### src/rtl/reg_decoder_pkg.sv
// Shared types and helpers for reg_decoder: state encodings, one-hot
// expansion and hold-timer width sizing.
package reg_decoder_pkg;

  localparam int unsigned MAX_SEL_W = 8;
  localparam int unsigned MAX_OUT_W = 1 << MAX_SEL_W;

  typedef enum logic [1:0] {
    IDLE = 2'd0,
    HOLD = 2'd1,
    SCAN = 2'd2
  } state_e;

  typedef logic [1:0] state_t;

  localparam state_t ST_IDLE = 2'd0;
  localparam state_t ST_HOLD = 2'd1;
  localparam state_t ST_SCAN = 2'd2;

  // Callers truncate the result to their own output width.
  function automatic logic [MAX_OUT_W-1:0] onehot(input int unsigned idx);
    return MAX_OUT_W'(1) << idx;
  endfunction

  // Counter must hold hold_cyc-1; never narrower than one bit.
  function automatic int unsigned timer_w(input int unsigned hold_cyc);
    return (hold_cyc < 32'd2) ? 32'd1 : 32'($clog2(hold_cyc + 32'd1));
  endfunction

endpackage

### src/rtl/reg_decoder_hold.sv
// hold_timer: loadable down-counter with a zero flag, shared by the
// HOLD and SCAN phases of reg_decoder.
module hold_timer #(
  parameter int unsigned W = 2
) (
  input  logic         clk,
  input  logic         reset,
  input  logic         en,
  input  logic         ld,
  input  logic [W-1:0] ld_val,
  input  logic         dec,
  output logic         zero_c
);

  logic [W-1:0] cnt_q, cnt_d;

  // Load has priority; decrement saturates at zero.
  always_comb begin
    cnt_d = cnt_q;
    if (en) begin
      if (ld) begin
        cnt_d = ld_val;
      end else if (dec && (cnt_q != '0)) begin
        cnt_d = cnt_q - W'(1);
      end
    end
  end

  always_ff @(posedge clk or posedge reset) begin
    if (reset) begin
      cnt_q <= '0;
    end else begin
      cnt_q <= cnt_d;
    end
  end

  assign zero_c = (cnt_q == '0);

endmodule

### src/rtl/reg_decoder.sv
// reg_decoder: registered binary-to-one-hot decoder with load handshake
// and timed pulse. Optional walking scan mode enabled by DEC_SCAN_EN.
module reg_decoder
  import reg_decoder_pkg::*;
#(
  parameter int unsigned SEL_W    = 2,
  parameter int unsigned HOLD_CYC = 4
) (
  input  logic                clk,
  input  logic                reset,
  input  logic                en,
  input  logic                load,
  input  logic [SEL_W-1:0]    sel,
`ifdef DEC_SCAN_EN
  input  logic                scan,
`endif
  output logic                ready,
  output logic [(1<<SEL_W)-1:0] q,
  output logic                busy
);

  localparam int unsigned OUT_W   = 1 << SEL_W;
  localparam int unsigned TMR_W   = timer_w(HOLD_CYC);
  localparam int unsigned HOLD_LD = (HOLD_CYC > 0) ? HOLD_CYC - 1 : 0;
  localparam logic        HOLD_FOREVER = (HOLD_CYC == 0);
`ifdef DEC_SCAN_EN
  localparam int unsigned STEP_LD = (HOLD_CYC > 1) ? HOLD_CYC - 1 : 0;
`endif

  state_t             state_q, state_d;
  logic [OUT_W-1:0]   q_q, q_d;
  logic               tmr_ld;
  logic [TMR_W-1:0]   tmr_ld_val;
  logic               tmr_dec;
  logic               tmr_zero_c;
`ifdef DEC_SCAN_EN
  logic [SEL_W-1:0]   idx_q, idx_d;
`endif

  hold_timer #(
    .W (TMR_W)
  ) u_hold_timer (
    .clk    (clk),
    .reset  (reset),
    .en     (en),
    .ld     (tmr_ld),
    .ld_val (tmr_ld_val),
    .dec    (tmr_dec),
    .zero_c (tmr_zero_c)
  );

  // Next-state logic; with en low every register keeps its value.
  always_comb begin
    state_d    = state_q;
    q_d        = q_q;
    tmr_ld     = 1'b0;
    tmr_ld_val = TMR_W'(HOLD_LD);
    tmr_dec    = 1'b0;
`ifdef DEC_SCAN_EN
    idx_d      = idx_q;
`endif
    if (en) begin
      case (state_q)
        ST_IDLE: begin
          if (load) begin
            q_d     = OUT_W'(onehot(32'(sel)));
            tmr_ld  = 1'b1;
            state_d = ST_HOLD;
          end
`ifdef DEC_SCAN_EN
          else if (scan) begin
            q_d        = OUT_W'(onehot(32'd0));
            idx_d      = '0;
            tmr_ld     = 1'b1;
            tmr_ld_val = TMR_W'(STEP_LD);
            state_d    = ST_SCAN;
          end
`endif
        end
        ST_HOLD: begin
          if (HOLD_FOREVER) begin
            if (load) begin
              q_d = OUT_W'(onehot(32'(sel)));
            end
          end else if (tmr_zero_c) begin
            q_d     = '0;
            state_d = ST_IDLE;
          end else begin
            tmr_dec = 1'b1;
          end
        end
`ifdef DEC_SCAN_EN
        ST_SCAN: begin
          if (!tmr_zero_c) begin
            tmr_dec = 1'b1;
          end else if (idx_q == SEL_W'(OUT_W - 1)) begin
            q_d     = '0;
            state_d = ST_IDLE;
          end else begin
            idx_d      = idx_q + SEL_W'(1);
            q_d        = OUT_W'(onehot(32'(idx_d)));
            tmr_ld     = 1'b1;
            tmr_ld_val = TMR_W'(STEP_LD);
          end
        end
`endif
        default: begin
          q_d     = '0;
          state_d = ST_IDLE;
        end
      endcase
    end
  end

  always_ff @(posedge clk or posedge reset) begin
    if (reset) begin
      state_q <= ST_IDLE;
      q_q     <= '0;
`ifdef DEC_SCAN_EN
      idx_q   <= '0;
`endif
    end else begin
      state_q <= state_d;
      q_q     <= q_d;
`ifdef DEC_SCAN_EN
      idx_q   <= idx_d;
`endif
    end
  end

  assign ready = (state_q == ST_IDLE) || ((state_q == ST_HOLD) && HOLD_FOREVER);
  assign q     = en ? q_q : '0;
  assign busy  = (q_q != '0);

endmodule

### config.mk
export PLATFORM = asap7
export DESIGN_NAME = reg_decoder
export DESIGN_NICKNAME = d
export VERILOG_FILES = /design/src/rtl/reg_decoder_pkg.sv /design/src/rtl/reg_decoder_hold.sv /design/src/rtl/reg_decoder.sv
export SDC_FILE = /design/constraint.sdc
export NUM_CORES = 1
export LEC_CHECK = 0
export BUFFER_PORTS_ARGS = -buffer_cell BUFx4_ASAP7_75t_R
export CAP_MARGIN = 20
export CORE_MARGIN = 1.5
export CORE_UTILIZATION = 35
export CORNER = TC
export DETAILED_ROUTE_END_ITERATION = 10
export PLACE_DENSITY_LB_ADDON = 0.12
export SETUP_SLACK_MARGIN = 2.0
export SYNTH_ARGS = -nofsm -noshare
export SYNTH_HDL_FRONTEND = slang
export SYNTH_SLANG_ARGS = --single-unit
### constraint.sdc
# times in ps, capacitances in fF
create_clock -name clk -period 370 [get_ports clk]
set_input_delay 18.5 -clock clk [delete_from_list [all_inputs] [get_ports clk]]
set_output_delay 18.5 -clock clk [all_outputs]
set_load 3 [all_outputs]
==> impl_metrics.yaml, run 1 <==
timing:
  fin_setup_tns_ps: 0
  fin_crit_sh: 0.531
  period_needed_ps: 196
  setup_violations: 0
  slew_violations: 0
  skew_ps: 2.40
  hold_violations: 0
  tightest_slew_ps: 68.6
  rsz0062_at_grt: "false"
  slew_headroom: 0.786
  max_freq_mhz: 5090
routing:
  drtAntennaViolNets: 0
  dr_total_vias: 468
  wirelength_um: 116
  vias_per_cell: 4.78
  drtPass1Iterations: 4
  wl_per_cell_um: 1.18
  drc: 0
  drtIter0Drc: 9
setup_path:
  endpoint_kind: "register"
  worstPathMaxFanout: 8
  path_class: "reg2reg"
  arrival_ps: 219
  r2r_cells: 3
  start_kind: "register"
  required_ps: 392
  regToRegSetupSlack_ps: 174
  reg2reg_from: "state_q[0]"
  r2r_end: "u_hold_timer.cnt_q[1]"
cts:
  cts_buffers: 3
  clk_latency_ps: 37
  cts_tree: "built"
  cts_setup_buffers: 0
  cts_resized: 0
  clk_pin_slew_ps: 16
  htreeDepth: 1
  cts-root-buf: "BUFx2"
  hold_buffers: 0
  clock_path_buffers: 2
  cts_sinks: 8
floorplan:
  dieArea_sq_um: 53.9
  core_area_sq_um: 17.5
  start_util: 0.378
  io_pins: 12
  die_h_um: 7.34
  fp.dieW_um: 7.34
  rows: 15
pwr:
  comb_power_share: 0.500
  power_density_mw_per_mm2: 13900
  leakage_nw: 6.20
  internal-power_mw: 0.0779
  p_seq_frac: 0.364
  vdd_drop_max_mv: 4.01
  switching_power_mw: 0.0470
  switching_share: 0.376
  p_clk_frac: 0.136
global_route:
  grt_pass1_vias: 476
  grt-ovfl-total: 0
  grt_usage: 0.0316
  grt_max_degree: 11
  grt_pass1_wl_um: 208
finish:
  final_area_sq_um: 8.98
  diodes: 0
  fill_cells: 95
  multiInputGateArea_sq_um: 2.83
  syn2layout_area_growth_pct: 36.0
  fin_cells: 98
  layout.nets: 76
  regArea_sq_um: 3.03
  mostFrequentLayoutCells: "INVx1 (11), BUFx4 (11), DFFASRHQNx1 (8), TIEHIx1 (8), AND2x2 (6)"
  layout-drive-gt1-share: 0.397
placed_design:
  place_inst: 95
  hpwl_um: 94.4
  place_area_sq_um: 8.76
  gp_congestion: 0.497
  port_buffers: 11
synth:
  avgSynthCellArea_sq_um: 0.138
  synth_area_sq_um: 6.61
  yosysWarnings: 1
  ys_ff_latch: 8
  ys.flop_type: "DFFASRHQNx1"
  ys_types: 19
  synthCells: 48
  yosysSeqAreaShare: 0.459
  async_reset_ff_frac: 1.00
run_status:
  status: "completed"
flow_run:
  max_cap_viol_count: 0
worst_hold_path:
  holdCritPathClass: "in2async"
-- registers in the layout, indices dropped and copies added, names as in the netlist --
name                cells
q_q                     4
state_q                 1
u_hold_timer.cnt_q      3
-- power by group through the flow --
stage | clock network [mW] | registers (mW) | logic (mW)
after floorplan | 0 | 0.0461 | 0.0448
after global placement | 0 | 0.0458 | 0.0633
after detailed placement | 0 | 0.0460 | 0.0628
after CTS | 0.0172 | 0.0455 | 0.0631
after global routing | 0.0182 | 0.0461 | 0.0659
final | 0.0170 | 0.0454 | 0.0625
-- synth_stat cells, drive strengths merged, types with 2 or more instances --
| cell | count | area (sq um) |
|---|---|---|
| OA21 | 4 | 0.408 |
| AND3 | 2 | 0.175 |
| AND2 | 6 | 0.525 |
| INV | 12 | 0.554 |
| DFFASRHQN | 8 | 3.03 |
| AO32 | 4 | 0.467 |
-- how the worst max path moves through the flow --
stage	start	end	slack (ps)	cells past startpoint
3_5_place_dp	state_q[0]	u_hold_timer.cnt_q[1]	176	3
5_1_grt	state_q[0]	u_hold_timer.cnt_q[1]	167	3
2_1_floorplan	state_q[0]	u_hold_timer.cnt_q[1]	170	3
4_1_cts	state_q[0]	u_hold_timer.cnt_q[1]	173	3
6_report	state_q[0]	u_hold_timer.cnt_q[1]	174	3
3_3_place_gp	state_q[0]	u_hold_timer.cnt_q[1]	180	3
-- per-layer routing --
layer / up-vias / global-route usage / wire (um)
M2: 241 / 0.0699 / 47
M5: 0 / 0.0196 / 9
M6: 0 / 0 / 0
M1: 195 / - / -
M4: 8 / 0.0153 / 10
M3: 24 / 0.0518 / 48
M7: - / 0 / 0
-- critical path: stages, from the launching register on --
cell         delay [ps]
DFFASRHQNx1          85
INVx1                34
AND5x1               44
OR3x1                18
-- cell families (layout without fill, tap and decap cells) --
logic type	after synthesis	after routing	synth area share
buffers and inverters	13	26	0.106
flip-flops	8	8	0.459
AND/OR/NAND/NOR	15	15	0.219
other	1	8	0.00662
AO/OA/AOI/OAI	11	11	0.210
-- cell type report --
type	instances	area share
sequential	8	0.338
multi-input combinational	26	0.315
timing repair buffer	11	0.125
tap	30	0.0974
inverter	12	0.0617
tie	8	0.0390
clock buffer	3	0.0244
-- metrics by stage --
step	hold WS [ps]	worst slack [ps]	power [mW]	util
6_report	0.197	174	0.125	0.513
3_3_place_gp	43.5	180	0.109	0.501
4_1_cts	1.18	173	0.126	0.513
2_1_floorplan	14.1	170	0.0909	-
3_5_place_dp	44.0	176	0.109	0.501
5_1_grt	1.96	167	0.130	0.513
Note: power is estimated with default switching activity, not from simulation.
==> inputs of run 2 (changes only) <==
Clock period 370 ps to 200 ps, I/O delays scaled along.
==> impl_metrics.yaml, run 2 (synthesized netlist as in run 1, its figures left out) <==
routing:
  wirelength_um: 126
  dr_total_vias: 514
  drtPass1Iterations: 2
  drtIter0Drc: 3
  drc: 0
  drtAntennaViolNets: 0
  vias_per_cell: 4.99
  wl_per_cell_um: 1.22
setup_path:
  cp_slowest_cell: "DFFASRHQNx1"
  path_cells: "INVx2, AND5x1, OR3x1"
  arrival_ps: 210
  path_class: "reg2reg"
  endpoint_kind: "register"
  required_ps: 220
  start_kind: "register"
  worstPathMaxFanout: 8
  critPathMaxStageDelay_ps: 87
timing:
  holdWs_ps: 8.20
  hold_violations: 0
  skew_ps: 1.91
  fin_crit_sh: 0.951
  max_freq_mhz: 5260
  slew_violations: 0
  setup_violations: 0
  fin_setup_tns_ps: 0
  slew_headroom: 0.772
  rsz0062_at_grt: "false"
  period_needed_ps: 190
  tightest_slew_ps: 72.9
run_status:
  status: "completed"
floorplan:
  start_util: 0.378
  dieArea_sq_um: 53.9
  fp.dieW_um: 7.34
  rows: 15
  io_pins: 12
  die_h_um: 7.34
  core_area_sq_um: 17.5
worst_hold_path:
  holdCritPathClass: "in2reg"
pwr:
  power_density_mw_per_mm2: 25800
  vdd_drop_max_mv: 6.32
  leakage_nw: 6.65
  p_total_mw: 0.242
finish:
  layout-drive-gt1-share: 0.452
  largest_reg_flops: 4
  syn2layout_area_growth_pct: 42.2
  layout.nets: 81
  registers.top_by_ff_count: "q_q"
  mostFrequentLayoutCells: "BUFx4 (11), INVx1 (10), DFFASRHQNx1 (8), TIEHIx1 (8)"
  diodes: 0
  final_common_cell: "BUFx4"
  final_area_sq_um: 9.39
  top_regs: "q_q x4, u_hold_timer.cnt_q x3, state_q x1"
global_route:
  grt_pass1_vias: 475
  grt_max_degree: 11
  grt_usage: 0.0299
  grt_pass1_wl_um: 189
  grt-ovfl-total: 0
cts:
  cts_sinks: 8
  clk_latency_ps: 37
  hold_buffers: 2
  cts-root-buf: "BUFx2"
  cts_tree: "built"
  cts_setup_buffers: 0
  clk_pin_slew_ps: 16
  cts_resized: 0
  clock_path_buffers: 2
  cts_buffers: 3
  htreeDepth: 1
placed_design:
  port_buffers: 11
  place_area_sq_um: 8.95
  gp_congestion: 0.503
  hpwl_um: 101
flow_run:
  max_cap_viol_count: 0
## run 2: cell count changes in the layout (fill, tap and decap cells not counted), sizes merged
cell	delta
BUF	+5
## run 2: cell type report
cell class / instances / area, sq um
timing repair buffer: 16 / 1.52
clock buffer: 3 / 0.219
sequential: 8 / 3.03
inverter: 12 / 0.569
tie: 8 / 0.350
fill: 109 / 8.11
tap: 30 / 0.875
multi-input combinational: 26 / 2.83
## run 2: metrics by stage
stage,std cells,setup slack [ps],util
after detailed placement,97,13.6,0.512
final,103,9.77,0.537
after global routing,103,4.92,0.537
after CTS,102,10.2,0.533
after global placement,97,15.7,0.512
after floorplan,55,9.72,-
## run 2: final timing paths
| kind | from | endpoint | slack (ps) | cells after the start |
|---|---|---|---|---|
| setup / recovery | state_q[0] | u_hold_timer.cnt_q[1] | 10 | 3 |
| hold / removal | sel[0] | q_q[0] | 8 | 3 |
| setup reg to reg | state_q[0] | u_hold_timer.cnt_q[1] | 10 | 3 |
| hold reg to reg | u_hold_timer.cnt_q[2] | u_hold_timer.cnt_q[2] | 62 | 1 |
| max in group asynchronous | reset | q_q[1] | 174 | 3 |
| min in group asynchronous | reset | q_q[2] | 8 | 3 |
## run 2: power breakdown
group / switching (mW) / total, mW / internal (mW)
Combinational: 0.0579 / 0.129 / 0.0716
Clock: 0.0160 / 0.0314 / 0.0154
Sequential: 0.0163 / 0.0814 / 0.0652
Total: 0.0902 / 0.242 / 0.152
## run 2: layer usage
layer | wire length [um] | global-route usage | part of all wire
M7 | 0 | 0 | 0
M6 | 0 | 0 | 0
M5 | 6 | 0.0188 | 0.048
M4 | 7 | 0.0145 | 0.056
M3 | 61 | 0.0555 | 0.48
M2 | 49 | 0.0587 | 0.39
## run 2: worst max-delay path, delay by kind of cell, from the launching register on
kind / cells / cell delay [ps]
buffers and inverters: 1 / 25
DFF: 1 / 87
and+or+nand+nor: 2 / 59
==> inputs of run 3 (changes only) <==
Settings changed: MAX_ROUTING_LAYER set to M5, SYNTH_HIERARCHICAL set to 1, SYNTH_MINIMUM_KEEP_SIZE set to 0.
==> impl_metrics.yaml, run 3 <==
placed_design:
  place_area_sq_um: 10.6
  hpwl_um: 120
  dp_worst_setup_slack_ps: -8.44
  gp_congestion: 0.566
  port_buffers: 11
  place_inst: 117
floorplan:
  start_util: 0.381
  io_pins: 12
  fp.dieW_um: 7.67
  rows: 16
  die_h_um: 7.67
  dieArea_sq_um: 58.9
  core_area_sq_um: 20.1
timing:
  max_freq_mhz: 4870
  rsz0062_at_grt: "true"
  slew_violations: 0
  skew_ps: 1.71
  hold_violations: 0
  holdWs_ps: 2.31
  fin_crit_sh: 1.03
  setup_violations: 5
  period_needed_ps: 205
  setup_ws_ps: -5.45
  tightest_slew_ps: 39.6
  slew_headroom: 0.876
finish:
  registers.top_by_ff_count: "q_q"
  final_area_sq_um: 11.1
  largest_reg_flops: 4
  mostFrequentLayoutCells: "INVx1 (12), BUFx4 (11), TIEHIx1 (10), BUFx3 (9), DFFASRHQNx1 (8)"
  diodes: 0
  fin_cells: 123
  final_common_cell: "INVx1"
  top_regs: "q_q x4, u_hold_timer/cnt_q x3, state_q x1"
  layout-drive-gt1-share: 0.451
  fill_cells: 127
  layout.nets: 99
  syn2layout_area_growth_pct: 44.7
global_route:
  grt_pass1_wl_um: 240
  grt_usage: 0.0415
  grt-ovfl-total: 0
  grt_pass1_vias: 585
  grt_max_degree: 11
flow_run:
  max_cap_viol_count: 0
routing:
  dr_total_vias: 607
  drc: 0
  drtAntennaViolNets: 0
  drtIter0Drc: 2
  vias_per_cell: 4.93
  wl_per_cell_um: 1.11
  drtPass1Iterations: 2
  wirelength_um: 136
setup_path:
  start_kind: "register"
  required_ps: 233
  path_class: "reg2reg"
  endpoint_kind: "register"
  arrival_ps: 238
  worstPathMaxFanout: 4
pwr:
  power_density_mw_per_mm2: 28300
  leakage_nw: 8.26
  switching_power_mw: 0.115
  internal-power_mw: 0.198
  comb_power_share: 0.626
  switching_share: 0.367
  p_clk_frac: 0.096
  vdd_drop_max_mv: 8.25
  p_seq_frac: 0.278
synth:
  ys_types: 20
  synth_area_sq_um: 7.64
  netlist_top_cells_count: "INVx1 (13), DFFASRHQNx1 (8), AND2x2 (5), AO21x2 (5)"
  ys_top_cells_by_area: "DFFASRHQNx1 (40%), INVx1 (7.4%), AO21x2 (6.7%), AND5x1 (6.1%), AND2x2 (5.7%)"
  synth_most_common_cell: "INVx1"
  ys.flop_type: "DFFASRHQNx1"
  ys_ff_latch: 8
  yosysSeqAreaShare: 0.397
  synth_top_area_frac: 0.397
  synth_area_leader_cell: "DFFASRHQNx1"
  yosysWarnings: 33
  async_reset_ff_frac: 1.00
  synthCells: 60
  avgSynthCellArea_sq_um: 0.127
cts:
  cts_tree: "built"
  clk_latency_ps: 37
  clock_path_buffers: 2
  htreeDepth: 1
  cts-root-buf: "BUFx2"
  cts_buffers: 3
  clk_pin_slew_ps: 14
  cts_sinks: 8
run_status:
  violations: "negative setup slack"
  status: "finished with violations"
worst_hold_path:
  holdCritPathClass: "in2async"
-- run 3: cell count changes after synthesis, moves of 2 or more --
cell	change
AO21x1	+3
OA21x2	-3
INVx1	+2
NAND2x1	+3
AND5x1	+3
AO32x1	-2
AO21x2	+5
-- run 3: worst max-delay path, stage by stage, from the launching register on --
cell	delay (ps)
DFFASRHQNx1	63
AND3x4	35
INVx2	8
AND3x4	29
AND3x1	27
OAI21x1	9
AO32x1	30
-- run 3: final cells by class --
class | instances | area (sq um) | share of cell area
clock buffers | 3 | 0.219 | 0.0198
inverters | 13 | 0.583 | 0.0528
multi-input cells | 34 | 3.75 | 0.339
flip-flops and latches | 8 | 3.03 | 0.274
well taps | 32 | 0.933 | 0.0844
tie cells | 11 | 0.481 | 0.0435
repair buffers | 22 | 2.06 | 0.186
-- run 3: path summary, 6_finish.rpt --
| kind | slack, ps | from | endpoint | depth (start not counted) |
|---|---|---|---|---|
| worst min-delay path | 2 | reset | q_q[2] | 3 |
| worst min register to register | 77 | q_q[2] | q_q[2] | 2 |
| min in group clk | 8 | en | u_hold_timer/cnt_q[0] | 3 |
| worst max-delay path | -5 | u_hold_timer/cnt_q[1] | u_hold_timer/cnt_q[2] | 6 |
| max in group asynchronous | 170 | reset | u_hold_timer/cnt_q[2] | 4 |
| worst max register to register | -5 | u_hold_timer/cnt_q[1] | u_hold_timer/cnt_q[2] | 6 |
-- run 3: cells by family (layout without fill, tap and decap cells) --
kind of cell           count (synthesis)  count (layout)  share of synthesized area
AND/OR/NAND/NOR                       19              19                      0.250
AO/OA/AOI/OAI                         15              15                      0.223
buffers and inverters                 15              38                      0.113
flip-flops                             8               8                      0.397
other                                  3              11                     0.0172
-- run 3: repair_timing --
item | in CTS | in global routing
gates cloned | 0 | 0
hold buffers | 2 | 0
pin swaps | 3 | 2
setup buffers | 0 | 1
gates resized for setup | 1 | 0
hold endpoints to repair | 8 | 0
setup endpoints to repair | 7 | 7
-- run 3: layer usage --
| layer | GRT usage | share of wire | routed length, um | vias to the layer above |
|---|---|---|---|---|
| M2 | 0.0675 | 0.44 | 60 | 323 |
| M4 | 0.0120 | 0.074 | 10 | 8 |
| M7 | - | 0 | 0 | - |
| M6 | - | 0 | 0 | 0 |
| M1 | - | - | - | 252 |
| M3 | 0.0571 | 0.43 | 58 | 24 |
| M5 | 0.0208 | 0.051 | 7 | 0 |
-- run 3: power by group through the flow --
stage	Combinational (mW)	Clock (mW)	Sequential [mW]
after global routing	0.205	0.0325	0.0884
after CTS	0.194	0.0306	0.0871
after floorplan	0.115	0	0.0982
after global placement	0.192	0	0.0878
after detailed placement	0.192	0	0.0880
final	0.196	0.0301	0.0868
-- run 3: metrics by stage --
stage | TNS, ps | total power [mW] | utilization
after floorplan | -73.0 | 0.214 | -
after global placement | -10.8 | 0.280 | 0.528
after detailed placement | -14.2 | 0.280 | 0.528
after CTS | -21.6 | 0.311 | 0.547
after global routing | -50.9 | 0.326 | 0.551
final | -12.1 | 0.312 | 0.551
